## config.mk

```make
export PLATFORM = ihp-sg13g2
export DESIGN_NAME = herloa_share_arb_flat
export DESIGN_NICKNAME = d
export VERILOG_FILES = /design/src/rtl/herloa_pkg.sv /design/src/rtl/herloa_share_arb_if.sv /design/src/rtl/herloa_dp.sv /design/src/rtl/herloa_share_arb.sv /design/src/flat_wrapper.sv
export SDC_FILE = /design/constraint.sdc
export NUM_CORES = 1
export LEC_CHECK = 0
export BUFFER_PORTS_ARGS = -buffer_cell sg13g2_buf_2
export CORE_ASPECT_RATIO = 1.1
export CORE_UTILIZATION = 40
export CTS_CLUSTER_SIZE = 7
export DETAILED_ROUTE_END_ITERATION = 6
export GPL_ROUTABILITY_DRIVEN = 0
export PLACE_DENSITY_LB_ADDON = 0.25
export SYNTH_ARGS = -nofsm -noshare
export SYNTH_HDL_FRONTEND = slang
export SYNTH_SLANG_ARGS = --single-unit
```

## constraint.sdc

```tcl
create_clock -name clk -period 2 [get_ports clk]
set_clock_uncertainty 0.2 [all_clocks]
set_input_delay 0.2 -clock clk [delete_from_list [all_inputs] [get_ports clk]]
set_output_delay 0.2 -clock clk [all_outputs]
set_load 0.01 [all_outputs]
```

## src/rtl/herloa_pkg.sv

```systemverilog
// -----------------------------------------------------------------------------
// herloa_pkg
// Shared constants and helpers for the hybrid approximate adder (HERLOA).
//   HERLOA_N / HERLOA_P / HERLOA_M / HERLOA_NREQ : default configuration
//   herloa_params_ok(n, p, m) : legality check (4 <= P <= N-1, 1 <= M <= P-2)
//   herloa_ref(x, y)          : approximate sum for the default N/P/M
// -----------------------------------------------------------------------------
package herloa_pkg;

    localparam int unsigned HERLOA_N    = 16;
    localparam int unsigned HERLOA_P    = 8;
    localparam int unsigned HERLOA_M    = 4;
    localparam int unsigned HERLOA_NREQ = 4;

    function automatic bit herloa_params_ok(input int unsigned n,
                                            input int unsigned p,
                                            input int unsigned m);
        return (p >= 4) && (p <= n - 1) && (m >= 1) && (m + 2 <= p);
    endfunction

    function automatic logic [HERLOA_N:0] herloa_ref(input logic [HERLOA_N-1:0] x,
                                                     input logic [HERLOA_N-1:0] y);
        logic                       a0;
        logic                       a1;
        logic [HERLOA_P-1:0]        lo;
        logic [HERLOA_N-HERLOA_P:0] hi;
        a0 = x[HERLOA_P-1] ^ y[HERLOA_P-1];
        a1 = x[HERLOA_P-2] & y[HERLOA_P-2];
        lo = '0;
        lo[HERLOA_P-1] = a0 | a1;
        lo[HERLOA_P-2] = (a0 | ~a1) & (x[HERLOA_P-2] | y[HERLOA_P-2]);
        for (int unsigned i = HERLOA_M; i <= HERLOA_P - 3; i++) begin
            lo[i] = x[i] | y[i] | (a0 & a1);
        end
        lo[HERLOA_M-1:0] = '1;
        hi = {1'b0, x[HERLOA_N-1:HERLOA_P]} + {1'b0, y[HERLOA_N-1:HERLOA_P]}
           + {{(HERLOA_N-HERLOA_P){1'b0}}, x[HERLOA_P-1] & y[HERLOA_P-1]};
        return {hi, lo};
    endfunction

endpackage

```

## src/rtl/herloa_share_arb_if.sv

```systemverilog
// -----------------------------------------------------------------------------
// herloa_share_arb_if
// Handshake bundle between the requesters / result consumer and the shared
// approximate adder.
//   req_valid/req_ready : per-requester valid/ready (NREQ bits)
//   req_x/req_y         : packed operands, requester i at [i*N +: N]
//   out_valid/out_ready : result handshake
//   out_sum             : approximate sum {cout, s} (N+1 bits)
//   out_id              : index of the requester owning out_sum
//   busy                : any pipeline stage holds data
// Modports: master = producer/consumer side, slave = arbiter side.
// -----------------------------------------------------------------------------
interface herloa_share_arb_if #(
    parameter int unsigned N    = 16,
    parameter int unsigned NREQ = 4
);
    localparam int unsigned IDW = $clog2(NREQ);

    logic [NREQ-1:0]   req_valid;
    logic [NREQ-1:0]   req_ready;
    logic [NREQ*N-1:0] req_x;
    logic [NREQ*N-1:0] req_y;
    logic              out_valid;
    logic              out_ready;
    logic [N:0]        out_sum;
    logic [IDW-1:0]    out_id;
    logic              busy;

    modport master (
        output req_valid, req_x, req_y, out_ready,
        input  req_ready, out_valid, out_sum, out_id, busy
    );

    modport slave (
        input  req_valid, req_x, req_y, out_ready,
        output req_ready, out_valid, out_sum, out_id, busy
    );
endinterface

```

## src/rtl/herloa_dp.sv

```systemverilog
// -----------------------------------------------------------------------------
// herloa_dp
// Purely combinational hybrid approximate adder.
//   x_i, y_i : N-bit operands
//   sum_o    : N+1-bit approximate sum {cout, s}
// Bits [N-1:P] are added exactly with a carry-in of X[P-1]&Y[P-1]; bits
// [P-1:M] use OR-based approximation; bits [M-1:0] are forced to one.
// -----------------------------------------------------------------------------
module herloa_dp
    import herloa_pkg::*;
#(
    parameter int unsigned N = HERLOA_N,
    parameter int unsigned P = HERLOA_P,
    parameter int unsigned M = HERLOA_M
) (
    input  logic [N-1:0] x_i,
    input  logic [N-1:0] y_i,
    output logic [N:0]   sum_o
);

    logic         a0;
    logic         a1;
    logic [P-1:0] lo;
    logic [N-P:0] hi;

    always_comb begin
        a0 = x_i[P-1] ^ y_i[P-1];
        a1 = x_i[P-2] & y_i[P-2];
        lo = '0;
        lo[P-1] = a0 | a1;
        lo[P-2] = (a0 | ~a1) & (x_i[P-2] | y_i[P-2]);
        for (int unsigned i = M; i <= P - 3; i++) begin
            lo[i] = x_i[i] | y_i[i] | (a0 & a1);
        end
        lo[M-1:0] = '1;
        hi = {1'b0, x_i[N-1:P]} + {1'b0, y_i[N-1:P]}
           + {{(N-P){1'b0}}, x_i[P-1] & y_i[P-1]};
        sum_o = {hi, lo};
    end

endmodule

```

## src/rtl/herloa_share_arb.sv

```systemverilog
// -----------------------------------------------------------------------------
// herloa_share_arb
// Round-robin arbiter sharing one herloa_dp among NREQ requesters through a
// 2-stage pipeline (S1 = operands + id, S2 = sum + id + valid).
//   clk       : rising-edge clock
//   rst       : synchronous active-high reset
//   bus       : herloa_share_arb_if.slave (requests, result, busy)
//   stats_clr : clear error statistics
//   err_cnt   : number of results with approx != exact (saturating)
//   err_acc   : sum of |approx - exact| (saturating)
// Optional feature macro: HERLOA_ERR_STATS_EN enables the exact adder and the
// error statistics; when undefined err_cnt/err_acc are 0 and stats_clr is
// ignored.
// -----------------------------------------------------------------------------
module herloa_share_arb
    import herloa_pkg::*;
#(
    parameter int unsigned N    = HERLOA_N,
    parameter int unsigned P    = HERLOA_P,
    parameter int unsigned M    = HERLOA_M,
    parameter int unsigned NREQ = HERLOA_NREQ
) (
    input  logic                     clk,
    input  logic                     rst,
    herloa_share_arb_if.slave        bus,
    input  logic                     stats_clr,
    output logic [31:0]              err_cnt,
    output logic [39:0]              err_acc
);

    localparam int unsigned IDW = $clog2(NREQ);

    logic           s1_valid_q, s1_valid_d;
    logic [N-1:0]   s1_x_q, s1_x_d;
    logic [N-1:0]   s1_y_q, s1_y_d;
    logic [IDW-1:0] s1_id_q, s1_id_d;
    logic           s2_valid_q, s2_valid_d;
    logic [N:0]     s2_sum_q, s2_sum_d;
    logic [IDW-1:0] s2_id_q, s2_id_d;
    logic [IDW-1:0] ptr_q, ptr_d;

    logic           s2_load;
    logic           s1_free;
    logic           gnt_found;
    logic [IDW-1:0] gnt_idx;
    int unsigned    scan_idx;
    logic           accept;
    logic [N:0]     dp_sum;

    herloa_dp #(.N(N), .P(P), .M(M)) u_dp (
        .x_i   (s1_x_q),
        .y_i   (s1_y_q),
        .sum_o (dp_sum)
    );

    assign s2_load = s1_valid_q & (~s2_valid_q | bus.out_ready);
    assign s1_free = ~s1_valid_q | s2_load;

    // Scan starts just after the last granted requester, so reset ptr=NREQ-1
    // gives requester 0 top priority.
    always_comb begin
        gnt_found = 1'b0;
        gnt_idx   = '0;
        scan_idx  = 0;
        for (int unsigned k = 1; k <= NREQ; k++) begin
            scan_idx = (32'(ptr_q) + k) % NREQ;
            if (!gnt_found && bus.req_valid[scan_idx]) begin
                gnt_found = 1'b1;
                gnt_idx   = IDW'(scan_idx);
            end
        end
    end

    // Ready is masked during reset so no handshake can slip through.
    assign accept = gnt_found & s1_free & ~rst;

    always_comb begin
        bus.req_ready = '0;
        if (accept) begin
            bus.req_ready[gnt_idx] = 1'b1;
        end
    end

    always_comb begin
        s1_x_d  = s1_x_q;
        s1_y_d  = s1_y_q;
        s1_id_d = s1_id_q;
        ptr_d   = ptr_q;
        s2_sum_d = s2_sum_q;
        s2_id_d  = s2_id_q;
        if (accept) begin
            s1_x_d  = bus.req_x[gnt_idx*N +: N];
            s1_y_d  = bus.req_y[gnt_idx*N +: N];
            s1_id_d = gnt_idx;
            ptr_d   = gnt_idx;
        end
        s1_valid_d = accept | (s1_valid_q & ~s2_load);
        if (s2_load) begin
            s2_sum_d = dp_sum;
            s2_id_d  = s1_id_q;
        end
        s2_valid_d = s2_load | (s2_valid_q & ~bus.out_ready);
    end

    always_ff @(posedge clk) begin
        if (rst) begin
            s1_valid_q <= 1'b0;
            s1_x_q     <= '0;
            s1_y_q     <= '0;
            s1_id_q    <= '0;
            s2_valid_q <= 1'b0;
            s2_sum_q   <= '0;
            s2_id_q    <= '0;
            ptr_q      <= IDW'(NREQ - 1);
        end else begin
            s1_valid_q <= s1_valid_d;
            s1_x_q     <= s1_x_d;
            s1_y_q     <= s1_y_d;
            s1_id_q    <= s1_id_d;
            s2_valid_q <= s2_valid_d;
            s2_sum_q   <= s2_sum_d;
            s2_id_q    <= s2_id_d;
            ptr_q      <= ptr_d;
        end
    end

    assign bus.out_valid = s2_valid_q;
    assign bus.out_sum   = s2_sum_q;
    assign bus.out_id    = s2_id_q;
    assign bus.busy      = s1_valid_q | s2_valid_q;

`ifdef HERLOA_ERR_STATS_EN
    logic [N:0]  exact;
    logic [N:0]  diff;
    logic [40:0] acc_sum;
    logic [31:0] err_cnt_q, err_cnt_d;
    logic [39:0] err_acc_q, err_acc_d;

    always_comb begin
        exact   = {1'b0, s1_x_q} + {1'b0, s1_y_q};
        diff    = (dp_sum >= exact) ? (dp_sum - exact) : (exact - dp_sum);
        acc_sum = {1'b0, err_acc_q} + {{(40-N){1'b0}}, diff};
        err_cnt_d = err_cnt_q;
        err_acc_d = err_acc_q;
        if (stats_clr) begin
            err_cnt_d = '0;
            err_acc_d = '0;
        end else if (s2_load) begin
            if ((dp_sum != exact) && (err_cnt_q != '1)) begin
                err_cnt_d = err_cnt_q + 32'd1;
            end
            err_acc_d = acc_sum[40] ? '1 : acc_sum[39:0];
        end
    end

    always_ff @(posedge clk) begin
        if (rst) begin
            err_cnt_q <= '0;
            err_acc_q <= '0;
        end else begin
            err_cnt_q <= err_cnt_d;
            err_acc_q <= err_acc_d;
        end
    end

    assign err_cnt = err_cnt_q;
    assign err_acc = err_acc_q;
`else
    logic unused_stats_clr;
    assign unused_stats_clr = stats_clr;
    assign err_cnt = '0;
    assign err_acc = '0;
`endif

    // Producers must hold valid and operands until accepted.
    for (genvar gi = 0; gi < NREQ; gi++) begin : g_hold
        a_hold: assert property (@(posedge clk) disable iff (rst)
            (bus.req_valid[gi] && !bus.req_ready[gi]) |=>
            (bus.req_valid[gi] && $stable(bus.req_x[gi*N +: N])
                               && $stable(bus.req_y[gi*N +: N])));
    end

endmodule

```

## src/flat_wrapper.sv

```systemverilog
// flat-port wrapper written by rule: the top's interface ports become plain ports
module herloa_share_arb_flat import herloa_pkg::*;
#(
    parameter int unsigned N    = HERLOA_N,
    parameter int unsigned P    = HERLOA_P,
    parameter int unsigned M    = HERLOA_M,
    parameter int unsigned NREQ = HERLOA_NREQ
)
  (clk, rst, stats_clr, err_cnt, err_acc, bus_req_valid, bus_req_x, bus_req_y, bus_out_ready, bus_req_ready, bus_out_valid, bus_out_sum, bus_out_id, bus_busy);
  herloa_share_arb_if #(.N(N), .NREQ(NREQ)) bus_i ();
  input  logic clk;
  input  logic rst;
  input  logic stats_clr;
  output logic [31:0] err_cnt;
  output logic [39:0] err_acc;
  input wire logic [$bits(bus_i.req_valid)-1:0] bus_req_valid;
  input wire logic [$bits(bus_i.req_x)-1:0] bus_req_x;
  input wire logic [$bits(bus_i.req_y)-1:0] bus_req_y;
  input wire logic [$bits(bus_i.out_ready)-1:0] bus_out_ready;
  output wire logic [$bits(bus_i.req_ready)-1:0] bus_req_ready;
  output wire logic [$bits(bus_i.out_valid)-1:0] bus_out_valid;
  output wire logic [$bits(bus_i.out_sum)-1:0] bus_out_sum;
  output wire logic [$bits(bus_i.out_id)-1:0] bus_out_id;
  output wire logic [$bits(bus_i.busy)-1:0] bus_busy;
  assign bus_i.req_valid = bus_req_valid;
  assign bus_i.req_x = bus_req_x;
  assign bus_i.req_y = bus_req_y;
  assign bus_i.out_ready = bus_out_ready;
  assign bus_req_ready = bus_i.req_ready;
  assign bus_out_valid = bus_i.out_valid;
  assign bus_out_sum = bus_i.out_sum;
  assign bus_out_id = bus_i.out_id;
  assign bus_busy = bus_i.busy;
  herloa_share_arb #(.N(N), .P(P), .M(M), .NREQ(NREQ)) u_core (.clk(clk), .rst(rst), .bus(bus_i), .stats_clr(stats_clr), .err_cnt(err_cnt), .err_acc(err_acc));
endmodule
```

; Word level (Yosys, flattened, before mapping)
; Index checks and enable logic that the tools add are counted.
[totals]
reg_bits = 57
input_bits = 136
out_inout_bits = 97
wordCells = 76
[classes]
addsub = 6
order_cmp = 6
n_shift = 2
mux = 19
bitwise_logic = 28
reduce_logical = 7
[op_table]
columns = op, n
row1 = 64-bit by 7-bit indexed part select with 16-bit output, 2
row2 = "2-bit by 3-bit < comparator with 1-bit output, second input constant", 5
row3 = 1-bit OR, 12
row4 = 8-bit by 8-bit adder with 9-bit output, 1
row5 = 9-bit by 1-bit adder with 9-bit output, 1
row6 = 1-bit bitwise AND, 9
row7 = 1-bit 2-to-1 mux, 9
row8 = 1-bit binary-select mux with 2-bit select, 4
row9 = 2-bit 2-to-1 mux, 4
row10 = 1-bit inverter, 6
row11 = "2-bit by 1-bit adder with 2-bit output, second input constant", 2
row12 = "2-bit adder, second input constant", 2
row13 = 1-bit logical AND, 4
row14 = 4-bit 2-to-1 mux, 1
row15 = 1-bit logical NOT, 3
row16 = 1-bit demux with 2-bit select, 1
row17 = "2-bit by 1-bit >= comparator with 1-bit output, second input constant", 1
row18 = 1-bit XOR, 1

; Depth between registers and ports, before layout
; Gate-level depths: netlist (run 1).
[depth]
word_depth = 18
mapped_depth = 9
mapped_depth_nobuf = 7

; By module
; From an unflattened synthesis (run 1), not the netlist that was laid out.
[unflattened]
hier_cells = 626
area_unflattened_um2 = 8446.0
[modules_own_cells]
columns = module, instances, cells_each, area_each_um2, seq_area_each_um2
row1 = herloa_share_arb, 1, 550, 7676.7, 2792.4
row2 = herloa_dp, 1, 76, 769.3, 0.0

; Least setup slack after synthesis (run 1)
; OpenSTA, ideal clock, no wires.
[synth_timing]
path_kind = input-to-reg
startpoint = input bus_req_valid[3]
endpoint = register u_core.s1_x_q[9]
setup_time_ns = 0.119
t_arrival_ns = 1.185
required_time_ns = 1.681
setup_slack_ns = 0.497
stages = 7
path_buffers = 2
path_cell_list = nor2b_1 -> nor2_1 -> nor3_1 -> buf_2 -> buf_4 -> mux4_1 -> a21o_1
[synth_between]
elab_chain_len = 14
[synth_rtl]
columns = element, line
row1 = from (decl), flat_wrapper.sv:16  ; input wire logic [$bits(bus_i.req_valid)-1:0] bus_req_valid;
row2 = branches (longest 14 deep; another with 1-bit binary-select mux with 2-bit select), n/a
row3 = to (signal assigned), herloa_share_arb.sv:108  ; s1_x_q <= '0;
row4 = to (signal assigned), herloa_share_arb.sv:117  ; s1_x_q <= s1_x_d;
row5 = to (decl), herloa_share_arb.sv:34  ; logic [N-1:0] s1_x_q, s1_x_d;
; Parallel ways; which one is timed is not known. The select of a mux whose other input is x is not followed.
; A chain may end at the register's enable or synchronous reset.

; Final worst setup path (run 1)
[layout_timing]
startpoint = register u_core.ptr_q[0]
endpoint = output bus_req_ready[0]
[layout_between]
elab_chain_len = 18
[layout_rtl]
columns = element, line
row1 = from (decl), herloa_share_arb.sv:40  ; logic [IDW-1:0] ptr_q, ptr_d;
row2 = from (signal assigned), herloa_share_arb.sv:114  ; ptr_q <= IDW'(NREQ - 1);
row3 = from (signal assigned), herloa_share_arb.sv:123  ; ptr_q <= ptr_d;
row4 = 2-bit by 1-bit adder with 2-bit output, herloa_share_arb.sv:66  ; scan_idx = (32'(ptr_q) + k) % NREQ;
row5 = 1-bit binary-select mux with 2-bit select, herloa_share_arb.sv:67  ; if (!gnt_found && bus.req_valid[scan_idx]) begin
row6 = 1-bit 2-to-1 mux (not written as such), herloa_share_arb.sv:67
row7 = 1-bit 2-to-1 mux, herloa_share_arb.sv:67
row8 = 1-bit logical NOT, herloa_share_arb.sv:67
row9 = 1-bit logical AND, herloa_share_arb.sv:67
row10 = 1-bit 2-to-1 mux, herloa_share_arb.sv:67
row11 = 1-bit logical NOT, herloa_share_arb.sv:67
row12 = [... 2 more ...], n/a
row13 = 1-bit logical NOT, herloa_share_arb.sv:67
row14 = 1-bit logical AND, herloa_share_arb.sv:67
row15 = 2-bit 2-to-1 mux, herloa_share_arb.sv:67
row16 = 2-bit by 3-bit < comparator with 1-bit output (not written as such) / 2-bit by 1-bit >= comparator with 1-bit output (equally long branches), herloa_share_arb.sv:80  ; bus.req_ready[gnt_idx] = 1'b1;
row17 = 1-bit logical AND (not written as such), herloa_share_arb.sv:80
row18 = 1-bit 2-to-1 mux (not written as such), herloa_share_arb.sv:80
row19 = 1-bit demux with 2-bit select, herloa_share_arb.sv:80
row20 = 4-bit 2-to-1 mux *, herloa_share_arb.sv:79  ; if (accept) begin
row21 = to (decl), flat_wrapper.sv:20  ; output wire logic [$bits(bus_i.req_ready)-1:0] bus_req_ready;
; Mark *: on every way between the ends. The rest lies on a longest branch, timed or not. The select of a mux whose other input is x is not followed.

==> results_tabular.tex, run 1 <==
\begin{tabular}{lr}
\hline
Metric & Value \\
\hline
\multicolumn{2}{l}{\textbf{Outcome}} \\
Run status & finished, final reports clean \\
\multicolumn{2}{l}{\textbf{Placement}} \\
Input/output buffers & 127 \\
Placed cell areas & roughly 7500 sq um \\
Sum of net half-perimeters after detailed placement & 12290 um \\
\multicolumn{2}{l}{\textbf{Hold path}} \\
Min-delay worst type & in2reg \\
\multicolumn{2}{l}{\textbf{Timing}} \\
Number of failing setup endpoints in the final timing report & 0 \\
Unrepaired setup endpoints after global routing & no \\
Shortest clock period the worst path allows after layout & 1.788 ns \\
Worst Max-Slew Pin Slew & around 0.37 ns \\
Final cycle utilization of the critical path & between 80\% and 90\% \\
Number of max-fanout violations in the final report & 0 \\
Sum of negative setup slack & 0 ns \\
Final-layout worst hold slack & slightly below 0.05 ns \\
Max-slew violation count & 0 \\
Hold Fails Final Rpt & 0 \\
Max Clock Freq & around 0.56 GHz \\
Headroom to the max-slew limit & between 80\% and 90\% \\
\multicolumn{2}{l}{\textbf{Synth}} \\
Warnings from Yosys & 1 \\
Portion of the post-synthesis area used by sequential elements & around two fifths \\
Share of the synthesized netlist area taken by xor and xnor gates & between 3 and 4\% \\
Cell count after synthesis & just under 400 \\
Post-synth top flop & sg13g2\_dfrbpq\_1 \\
Mux contribution to synthesized area & roughly 15\% \\
Post-synthesis sequential element count & 46 \\
Post-synthesis instance area & slightly below 6000 sq um \\
Main combinational cell family by area after synthesis & simple AND/OR/NAND/NOR gates \\
Fraction of the mapped netlist area in simple logic gates & between 10\% and 20\% \\
Compound-Gate Fraction of Synth Area & a little under an eighth \\
Number of distinct library cells after synthesis & 32 \\
Post-synthesis average cell area & roughly 15 sq um \\
\multicolumn{2}{l}{\textbf{Worst setup path}} \\
Worst path cell trace & nand2b\_1, a21o\_1, nand3\_1, buf\_1, nor3\_1, buf\_2 \\
Setup crit end kind & output pin \\
Worst-path fanout max & 6 \\
Required time of the worst setup path & 1.60 ns \\
Critical path type & reg2out \\
Largest incremental delay on the critical path & $\sim$0.32 ns \\
Startpoint class of the critical path & register \\
Standard cell with the maximum stage delay on the critical path & sg13g2\_nand3\_1 \\
Data arrival time of the critical path & about 1.4 ns \\
Flop2flop setup slack & approximately 0.34 ns \\
\multicolumn{2}{l}{\textbf{Floorplanning}} \\
Die area & $\sim$25000 sq um \\
Starting density of the core & 40.99\% \\
I/O pins & about 230 \\
Number of rows in the core area & 33 \\
Total core area & $\sim$14000 sq um \\
Horizontal die dimension & $\sim$150 um \\
Num tapcells & 0 \\
Chip Height & between 150 and 200 um \\
\multicolumn{2}{l}{\textbf{Global route}} \\
Pin count of the biggest net entering global routing & 9 \\
Antenna violations before repair & 0 \\
Total Routing Usage GR & $\sim$8\% \\
First-pass GRT wire length & 21480 um \\
Number of global-route vias before repair & approximately 3.3k \\
Total global routing overflow & 0 \\
\multicolumn{2}{l}{\textbf{Routing}} \\
Residual antenna-violating net count after detailed routing & 0 \\
Metal3 Wirelength & 6916 um \\
Drt pass-1 iters & 4 \\
Drt wl/cell & 23.56 um \\
Via count normalized by instance count & 4.897 \\
Metal2 layer wirelength in the final routing & roughly 7000 um \\
Drt drc & 0 \\
Drt first-iter violations & roughly 150 \\
Routed wire length on Metal4 & 78 um \\
Vias post-DR & about 3k \\
Detailed-route wire length & roughly 14000 um \\
\multicolumn{2}{l}{\textbf{CTS}} \\
Clock-pin slew on the worst setup and hold paths & 0.04 ns \\
Inserted Clock Buffers & 9 \\
Source-to-sink clock delay at the later pin of the worst-skew pair & between 0.2 and 0.25 ns \\
Clock sink count & 46 \\
Cell at the root of the clock tree & sg13g2\_buf\_4 \\
Clock tree from TritonCTS & done \\
Worst-case clock buffer depth & 2 \\
Level count of the clock H-tree & 3 \\
\multicolumn{2}{l}{\textbf{Finish}} \\
Nets@finish & roughly 730 \\
Inserted Diodes & 0 \\
Area of all placed cells without fillers & 7726 sq um \\
Post-layout util & 53.54\% \\
Layout-stage area growth over the synthesis result & 30.61\% \\
Fraction of layout instances using a drive strength above 1 & 24.54\% \\
\multicolumn{2}{l}{\textbf{Power}} \\
IR Drop Worst-Case VDD & approximately 0.0041 V \\
Leakage power & 456.4 nW \\
Total power after layout & 2.617 mW \\
Cell Pwr Density & 338.7 nW/um\^{}2 \\
\multicolumn{2}{l}{\textbf{Flow run}} \\
Number of max-cap violations & 0 \\
\hline
\end{tabular}
cell type report:
type                    count  area [sq um]
tie cells                 118         856.4
flip-flops and latches     46          2253
clock buffers               9         130.6
inverters                  11         59.88
fillers                   833          6704
multi-input cells         243          2889
clock inverters             2         10.89
repair buffers            166          1526
logic make-up after synthesis:
group,count (synthesis)
compound gates,70
xor+xnor,13
buf+inv,106
flops,46
mux,24
other cells,2
simple gates,136
through the flow:
stage / setup WS (ns) / std cells
after floorplan: 0.4965 / 513
after global placement: 0.2836 / 582
after detailed placement: 0.2834 / 582
after CTS: 0.09621 / 595
after global routing: 0.08245 / 595
final: 0.2125 / 595
routing by layer:
layer,part of all wire (%),GRT usage (%),vias to the layer above
Metal3,49,13.99,17
Metal4,0.56,0,0
Metal5,0,0,-
Metal1,-,-,1619
Metal2,50,17.78,1278
cell usage in the layout, fill, tap and decap left out, types with 7 or more instances in the layout:
master,Yosys,final
sg13g2_dfrbpq_1,46,46
sg13g2_o21ai_1,37,37
sg13g2_xnor2_1,10,10
sg13g2_buf_2,3,127
sg13g2_tiehi,1,46
sg13g2_buf_1,91,32
sg13g2_a21oi_1,22,22
sg13g2_mux4_1,24,24
sg13g2_inv_1,11,13
sg13g2_nor3_1,8,8
sg13g2_a21o_1,7,7
sg13g2_tielo,1,72
sg13g2_buf_4,1,10
sg13g2_nand2_1,64,64
sg13g2_nand3_1,8,8
sg13g2_nor2_1,31,30
state kept, by name, indices dropped and copies added (netlist names):
name	flops
u_core.s1_x_q	12
u_core.bus.out_id	2
u_core.s1_y_q	12
u_core.s1_valid_q	1
u_core.bus.out_valid	1
u_core.ptr_q	2
u_core.s1_id_q	2
u_core.bus.out_sum	14
cells in the mapped netlist (2+ instances only):
| cell | instances | area [sq um] |
|---|---|---|
| sg13g2_nand3_1 | 8 | 72.58 |
| sg13g2_xnor2_1 | 10 | 145.2 |
| sg13g2_nand2_1 | 64 | 464.5 |
| sg13g2_nor2b_1 | 4 | 36.29 |
| sg13g2_and2_1 | 2 | 18.14 |
| sg13g2_a21oi_1 | 22 | 199.6 |
| sg13g2_mux4_1 | 24 | 914.5 |
| sg13g2_buf_1 | 91 | 660.4 |
| sg13g2_nand4_1 | 2 | 21.77 |
| sg13g2_a221oi_1 | 3 | 43.55 |
| sg13g2_dfrbpq_1 | 46 | 2253 |
| sg13g2_xor2_1 | 3 | 43.55 |
| sg13g2_nor3_1 | 8 | 72.58 |
| sg13g2_or2_1 | 4 | 36.29 |
| sg13g2_nor2_1 | 31 | 225.0 |
| sg13g2_inv_1 | 11 | 59.88 |
| sg13g2_o21ai_1 | 37 | 335.7 |
| sg13g2_a21o_1 | 7 | 88.91 |
| sg13g2_nand2b_1 | 4 | 36.29 |
| sg13g2_or4_1 | 2 | 29.03 |
| sg13g2_buf_2 | 3 | 27.22 |
power by group:
group	switching (mW)	total, mW	internal, mW
registers	0.0731	1.49	1.41
logic	0.354	0.769	0.414
clock network	0.192	0.360	0.168
total	0.619	2.62	2.00
critical path: cells and delay by family (launching register included):
family	cells	cell delay, ns
and+or+nand+nor	3	0.53
buffers and inverters	2	0.30
DFF	1	0.22
AOI/OAI and AO/OA	1	0.11
path summary, 6_finish.rpt:
| path | cells past startpoint | endpoint | from |
|---|---|---|---|
| setup / recovery | 6 | bus_req_ready[0] | u_core.ptr_q[0] |
| hold / removal | 3 | u_core.s1_valid_q | bus_req_valid[2] |
| setup reg to reg | 7 | u_core.bus.out_sum[13] | u_core.s1_x_q[7] |
| hold reg to reg | 2 | u_core.bus.out_sum[14] | u_core.bus.out_sum[14] |
timing repair:
action,CTS,global route
gates resized for setup,0,1
hold buffers,2,0
setup endpoints to repair,0,1
setup buffers,0,0
endpoints found under the hold margin,2,0
(Power assumes the default switching activity.)
==> run 2, diff against run 1 <==
--- a/config.mk
+++ b/config.mk
@@ -6,12 +6,13 @@
 export NUM_CORES = 1
 export LEC_CHECK = 0
 export BUFFER_PORTS_ARGS = -buffer_cell sg13g2_buf_2
-export CORE_ASPECT_RATIO = 1.1
+export CORE_ASPECT_RATIO = 1.25
 export CORE_UTILIZATION = 40
 export CTS_CLUSTER_SIZE = 7
 export DETAILED_ROUTE_END_ITERATION = 6
 export GPL_ROUTABILITY_DRIVEN = 0
 export PLACE_DENSITY_LB_ADDON = 0.25
+export RECOVER_POWER = 100
 export SYNTH_ARGS = -nofsm -noshare
 export SYNTH_HDL_FRONTEND = slang
 export SYNTH_SLANG_ARGS = --single-unit
==> run 2 against run 1 <==
Power shrank 1.7%. Combinational power decreased by 6.0%. Critical path depth stayed put. First-iteration DRC count is 2.0% lower. Non-clock buffer count fell by 7. Fmax hardly changed. Global-route usage fell by 0.20 points. Sequential power about the same. Final area fell by 2.3%. Via count is 0.69% lower. Setup slack worse by 0.00084 ns. Count of clock-buffer cells in the layout stayed put. Critical path type unchanged. Critical endpoint unchanged.
==> results_tabular.tex, run 2 (same netlist as run 1, synthesis figures left out) <==
\begin{tabular}{lr}
\hline
Metric & Value \\
\hline
\multicolumn{2}{l}{\textbf{Power}} \\
Power share of the sequential group & between 50\% and 60\% \\
Cell Pwr Density & 341.0 nW/um\^{}2 \\
Leakage power & between 400 and 500 nW \\
Clock network fraction of total power & 14.0\% \\
Net switching fraction of the power & around a quarter \\
Switching component of the power & between 0.6 and 0.7 mW \\
IR Drop Worst-Case VDD & about 0.0036 V \\
Int Pwr & approximately 2 mW \\
Power share of the combinational group & roughly 28\% \\
\multicolumn{2}{l}{\textbf{Global route}} \\
Total Routing Usage GR & under 10\% \\
First-pass GRT wire length & about 21000 um \\
Pin count of the biggest net entering global routing & 9 \\
Antenna violations before repair & 0 \\
Total global routing overflow & 0 \\
Number of global-route vias before repair & $\sim$3.2k \\
\multicolumn{2}{l}{\textbf{Worst setup path}} \\
Crit path buffers/inverters & 2 \\
Worst path cell trace & nand2b\_1, a21o\_1, nand3\_1, buf\_1, nor3\_1, buf\_1 \\
Worst path top cell family by delay & simple AND/OR/NAND/NOR gates \\
Largest incremental delay on the critical path & around 0.26 ns \\
Critical path type & reg2out \\
Worst-path fanout max & 8 \\
Required time of the worst setup path & 1.60 ns \\
Standard cell with the maximum stage delay on the critical path & sg13g2\_nand3\_1 \\
Setup crit end kind & output pin \\
Data arrival time of the critical path & around 1.4 ns \\
Most Frequent Cell on Critical Path & sg13g2\_buf\_1 \\
Startpoint class of the critical path & register \\
\multicolumn{2}{l}{\textbf{Routing}} \\
Via count normalized by instance count & 4.922 \\
Drt wl/cell & 23.56 um \\
Residual antenna-violating net count after detailed routing & 0 \\
Metal3 Wirelength & roughly 6700 um \\
Drt drc & 0 \\
Vias post-DR & between 2k and 3k \\
Drt first-iter violations & about 140 \\
Metal2 layer wirelength in the final routing & a little under 7000 um \\
Detailed-route wire length & roughly 14000 um \\
Drt pass-1 iters & 4 \\
Routed wire length on Metal4 & 205 um \\
\multicolumn{2}{l}{\textbf{Timing}} \\
Shortest clock period the worst path allows after layout & 1.788 ns \\
Max-slew violation count & 0 \\
Number of max-fanout violations in the final report & 0 \\
Worst Max-Slew Pin Slew & $\sim$0.35 ns \\
Post-route worst setup slack & approximately 0.21 ns \\
Unrepaired setup endpoints after global routing & no \\
Final-layout worst hold slack & 0.02392 ns \\
Headroom to the max-slew limit & between 80\% and 90\% \\
Hold Fails Final Rpt & 0 \\
Number of failing setup endpoints in the final timing report & 0 \\
Sum of negative setup slack & 0 ns \\
Final cycle utilization of the critical path & 89.42\% \\
Max Clock Freq & approximately 0.56 GHz \\
\multicolumn{2}{l}{\textbf{CTS}} \\
Clock sink count & 46 \\
Level count of the clock H-tree & 3 \\
Clock-pin slew on the worst setup and hold paths & 0.04 ns \\
Clock tree from TritonCTS & done \\
Source-to-sink clock delay at the later pin of the worst-skew pair & between 0.2 and 0.25 ns \\
Cell at the root of the clock tree & sg13g2\_buf\_4 \\
Inserted Clock Buffers & 9 \\
Worst-case clock buffer depth & 2 \\
Number of buffers inserted to repair setup after CTS & 0 \\
\multicolumn{2}{l}{\textbf{Flow run}} \\
Number of max-cap violations & 0 \\
\multicolumn{2}{l}{\textbf{Floorplanning}} \\
Chip Height & roughly 170 um \\
Total core area & 14350 sq um \\
I/O pins & approximately 230 \\
Die area & roughly 25000 sq um \\
Starting density of the core & between 40\% and 50\% \\
Num tapcells & 0 \\
Number of rows in the core area & 35 \\
Horizontal die dimension & between 100 and 150 um \\
\multicolumn{2}{l}{\textbf{Placement}} \\
Post-placement setup slack & 0.2986 ns \\
Sum of net half-perimeters after detailed placement & between 10000 and 15000 um \\
Cell total after placement & 575 \\
Input/output buffers & around 130 \\
\multicolumn{2}{l}{\textbf{Finish}} \\
Fraction of layout instances using a drive strength above 1 & 19.56\% \\
Most frequent cells in the layout & sg13g2\_buf\_2 (103), sg13g2\_tielo (72), sg13g2\_nand2\_1 (65) \\
Flip-flop count of the largest register, all copies and words added & 14 \\
Layout-stage area growth over the synthesis result & 27.55\% \\
Nets@finish & 724 \\
Inserted Diodes & 0 \\
Commonest non-fill, non-tap cell in the layout & sg13g2\_buf\_2 \\
Post-layout util & between 50 and 60\% \\
Final instance count without filler cells & about 600 \\
\multicolumn{2}{l}{\textbf{Hold path}} \\
Min-delay worst type & in2reg \\
\multicolumn{2}{l}{\textbf{Outcome}} \\
Run status & finished, final reports clean \\
\hline
\end{tabular}
## run 2: cell types whose count changed in the layout (fill, tap and decap cells not counted)
cell,change
sg13g2_nand2_1,+1
sg13g2_buf_2,-24
sg13g2_buf_4,-1
sg13g2_nand2_2,-1
sg13g2_nor4_2,-1
sg13g2_nor4_1,+1
sg13g2_buf_1,+22
sg13g2_buf_8,-4
## run 2: worst paths after layout
| path | start | endpoint | slack (ns) | cells after the start |
|---|---|---|---|---|
| max reg2reg | u_core.s1_y_q[7] | u_core.bus.out_sum[15] | 0.23 | 7 |
| min reg2reg | u_core.bus.out_sum[11] | u_core.bus.out_sum[11] | 0.09 | 2 |
| min | rst | u_core.bus.out_sum[14] | 0.02 | 3 |
| max | u_core.ptr_q[0] | bus_req_ready[0] | 0.21 | 6 |
## run 2: final cells by class
type                            instances  area, sq um
Fill cell                             873         6808
Multi-Input combinational cell        243         2874
Sequential cell                        46         2253
Timing Repair Buffer                  159         1359
Tie cell                              118        856.4
Clock buffer                            9        130.6
Inverter                               11        59.88
Clock inverter                          2        10.89
## run 2: power groups by stage
stage | clock (mW) | sequential, mW | combinational [mW]
final | 0.361 | 1.49 | 0.723
after global routing | 0.411 | 1.50 | 0.804
after CTS | 0.378 | 1.49 | 0.737
after detailed placement | 0 | 1.51 | 0.733
after global placement | 0 | 1.50 | 0.718
after floorplan | 0 | 1.49 | 0.557
## run 2: layer usage
layer	up-vias	part of all wire, %	GRT usage (%)
Metal5	-	0.087	0
Metal4	4	1.5	0.1296
Metal3	41	48	13.12
Metal2	1243	50	17.87
Metal1	1606	-	-
## run 2: metrics by stage
step           power [mW]  instance area (sq um)
6_report            2.572                   7544
5_1_grt             2.718                   7544
4_1_cts             2.605                   7611
3_5_place_dp        2.238                   7437
3_3_place_gp        2.218                   7437
2_1_floorplan       2.050                   6757
## run 2: worst reg2reg max path, stage by stage, from the launching register on
cell,delay [ns]
sg13g2_dfrbpq_1,0.20
sg13g2_and2_2,0.14
sg13g2_a221oi_1,0.15
sg13g2_o21ai_1,0.26
sg13g2_a21oi_1,0.11
sg13g2_nor4_1,0.34
sg13g2_nand4_1,0.18
sg13g2_nand3_1,0.07
## run 2: repair_timing
action | 4_1_cts | 5_1_grt
hold buffers | 2 | 0
resized for setup | 0 | 1
endpoints found under the hold margin | 4 | 0
endpoints found under the setup margin | 0 | 1
==> run 3, diff against run 2 <==
--- a/config.mk
+++ b/config.mk
@@ -13,6 +13,8 @@
 export GPL_ROUTABILITY_DRIVEN = 0
 export PLACE_DENSITY_LB_ADDON = 0.25
 export RECOVER_POWER = 100
+export SLEW_MARGIN = 30
 export SYNTH_ARGS = -nofsm -noshare
 export SYNTH_HDL_FRONTEND = slang
+export SYNTH_HIERARCHICAL = 1
 export SYNTH_SLANG_ARGS = --single-unit
==> run 3 against run 2 <==
Global-route usage is 0.77 points higher. Non-clock buffer count increased by 26. Power increased by 7.4%. Hold slack improved by 0.048 ns. Count of clock-buffer cells in the layout stayed put. Sequential cell count rose by 3. Wire length grew 34%. Synthesized cell count up 40%. Critical path depth unchanged. Sequential share of layout area is 2.4 points lower. Critical path type unchanged. Highest routed layer is now Metal4.
==> results_tabular.tex, run 3 <==
\begin{tabular}{lr}
\hline
Metric & Value \\
\hline
\multicolumn{2}{l}{\textbf{Outcome}} \\
Run status & finished, final reports clean \\
\multicolumn{2}{l}{\textbf{Timing}} \\
Number of max-fanout violations in the final report & 0 \\
Max-slew violation count & 0 \\
Max Clock Freq & roughly 0.58 GHz \\
Shortest clock period the worst path allows after layout & between 1.5 and 2 ns \\
Number of failing setup endpoints in the final timing report & 0 \\
Headroom to the max-slew limit & between 80\% and 90\% \\
Worst Max-Slew Pin Slew & $\sim$0.34 ns \\
Final cycle utilization of the critical path & a little under nine tenths \\
Hold Fails Final Rpt & 0 \\
Sum of negative setup slack & 0 ns \\
Unrepaired setup endpoints after global routing & no \\
\multicolumn{2}{l}{\textbf{Routing}} \\
Drt first-iter violations & around 270 \\
Detailed-route wire length & roughly 19000 um \\
Via count normalized by instance count & between 5 and 6 \\
Drt drc & 0 \\
Drt wl/cell & around 25 um \\
Residual antenna-violating net count after detailed routing & 0 \\
Vias post-DR & 4070 \\
Drt pass-1 iters & 5 \\
\multicolumn{2}{l}{\textbf{Power}} \\
IR Drop Worst-Case VDD & around 0.011 V \\
Cell Pwr Density & $\sim$320 nW/um\^{}2 \\
Leakage power & 596.5 nW \\
\multicolumn{2}{l}{\textbf{Global route}} \\
Pin count of the biggest net entering global routing & 9 \\
Number of global-route vias before repair & 4063 \\
First-pass GRT wire length & around 28000 um \\
Metal4 Use GR & 0.3117\% \\
Total Routing Usage GR & $\sim$8.4\% \\
Busiest layer in global routing & Metal2 \\
Metal3 demand-to-capacity share in global routing & between 10\% and 20\% \\
Antenna violations before repair & 0 \\
Global-route track usage on Metal2 & between 20 and 25\% \\
Total global routing overflow & 0 \\
\multicolumn{2}{l}{\textbf{Finish}} \\
Layout-stage area growth over the synthesis result & 17.87\% \\
Flip-flop count of the largest register, all copies and words added & 17 \\
Fraction of layout instances using a drive strength above 1 & $\sim$16\% \\
Most frequent cells in the layout & sg13g2\_buf\_2 (104), sg13g2\_buf\_1 (79), sg13g2\_tielo (72) \\
Nets@finish & just under 900 \\
Commonest non-fill, non-tap cell in the layout & sg13g2\_buf\_2 \\
Post-layout util & between 40\% and 50\% \\
Inserted Diodes & 0 \\
Area of all placed cells without fillers & $\sim$8700 sq um \\
\multicolumn{2}{l}{\textbf{Placement}} \\
Sum of net half-perimeters after detailed placement & between 15000 and 20000 um \\
Placed cell areas & 8528 sq um \\
Input/output buffers & 127 \\
\multicolumn{2}{l}{\textbf{CTS}} \\
Worst-case clock buffer depth & 2 \\
Clock sink count & 49 \\
Inserted Clock Buffers & 9 \\
Post-CTS Hold Fix Bufs & 0 \\
Number of buffers inserted to repair setup after CTS & 0 \\
Clock-pin slew on the worst setup and hold paths & 0.03 ns \\
Number of gates given a new drive strength after cts & 0 \\
Level count of the clock H-tree & 3 \\
Clock tree from TritonCTS & done \\
Cell at the root of the clock tree & sg13g2\_buf\_8 \\
Source-to-sink clock delay at the later pin of the worst-skew pair & approximately 0.17 ns \\
\multicolumn{2}{l}{\textbf{Worst setup path}} \\
Startpoint class of the critical path & register \\
Required time of the worst setup path & around 1.6 ns \\
Worst path cell trace & nand3b\_1, nor2b\_1, nand2\_2, a21o\_1, nor2\_1, buf\_1 \\
Setup crit end kind & output pin \\
Critical path type & reg2out \\
Standard cell with the maximum stage delay on the critical path & sg13g2\_nor2b\_1 \\
Worst-path fanout max & 8 \\
Largest incremental delay on the critical path & between 0.3 and 0.4 ns \\
Data arrival time of the critical path & 1.33 ns \\
\multicolumn{2}{l}{\textbf{Synth}} \\
Post-synthesis instance area & around 7400 sq um \\
Cell count after synthesis & roughly 550 \\
Post-synthesis average cell area & about 13 sq um \\
Warnings from Yosys & 5 \\
\multicolumn{2}{l}{\textbf{Floorplanning}} \\
Total core area & 17830 sq um \\
I/O pins & 233 \\
Num tapcells & 0 \\
Chip Height & between 150 and 200 um \\
Horizontal die dimension & $\sim$160 um \\
Starting density of the core & between 40 and 50\% \\
Number of rows in the core area & 39 \\
Die area & 29310 sq um \\
\multicolumn{2}{l}{\textbf{Flow run}} \\
Number of max-cap violations & 0 \\
\multicolumn{2}{l}{\textbf{Hold path}} \\
Min-delay worst type & in2reg \\
\hline
\end{tabular}
[run 3: cell types whose count changed in the layout (fill, tap and decap cells not counted), moves of 20 or more]
cell and delta:
sg13g2_nand2_1 -20, sg13g2_mux4_1 -24, sg13g2_buf_1 +25, sg13g2_nand3_1 +44, sg13g2_o21ai_1 +22, sg13g2_a221oi_1 +24
sg13g2_a21oi_1 +29, sg13g2_and2_1 +27, sg13g2_or3_1 +26
[run 3: through the flow]
stage          setup slack [ns]  std cells  hold slack, ns  total power, mW
4_1_cts                  0.2257        744        0.008121            2.785
5_1_grt                  0.1174        744         0.07408            2.914
3_5_place_dp             0.2255        728         0.08945            2.182
6_report                 0.2744        744         0.07207            2.764
2_1_floorplan            0.6590        676         0.07293            2.056
3_3_place_gp             0.2527        728         0.08656            2.165
[run 3: path summary, 6_finish.rpt]
kind                               start                      to  slack [ns]  depth (start not counted)
setup / recovery       u_core/s1_valid_q        bus_req_ready[3]        0.27                          6
hold / removal             bus_out_ready    u_core/bus.out_valid        0.07                          3
setup reg to reg       u_core/s1_valid_q        u_core/s1_x_q[8]        0.32                          7
hold reg to reg   u_core/bus.out_sum[16]  u_core/bus.out_sum[16]        0.09                          2
[run 3: layout make-up]
cell class / instances / area [sq um]
inverters: 10 / 56.25
clock inverters: 7 / 38.10
tie cells: 125 / 907.2
flip-flops and latches: 49 / 2400
repair buffers: 185 / 1555
clock buffers: 9 / 212.3
fillers: 1132 / 9108
multi-input cells: 359 / 3554
[run 3: layer usage]
metal | vias up | routed length [um]
Metal5 | - | 0
Metal2 | 1799 | 9818
Metal4 | 0 | 851
Metal1 | 2122 | -
Metal3 | 149 | 7879
[run 3: worst max-delay path: cells and delay by family, from the launching register on]
kind                   cells  cell delay [ns]
AOI/OAI and AO/OA          1             0.17
and+or+nand+nor            4             0.68
DFF                        1             0.20
buffers and inverters      1             0.10
[run 3: power by group]
part           switching, mW  total, mW  internal (mW)
sequential            0.0716       1.55           1.47
combinational          0.364      0.626          0.262
clock                  0.249      0.591          0.342
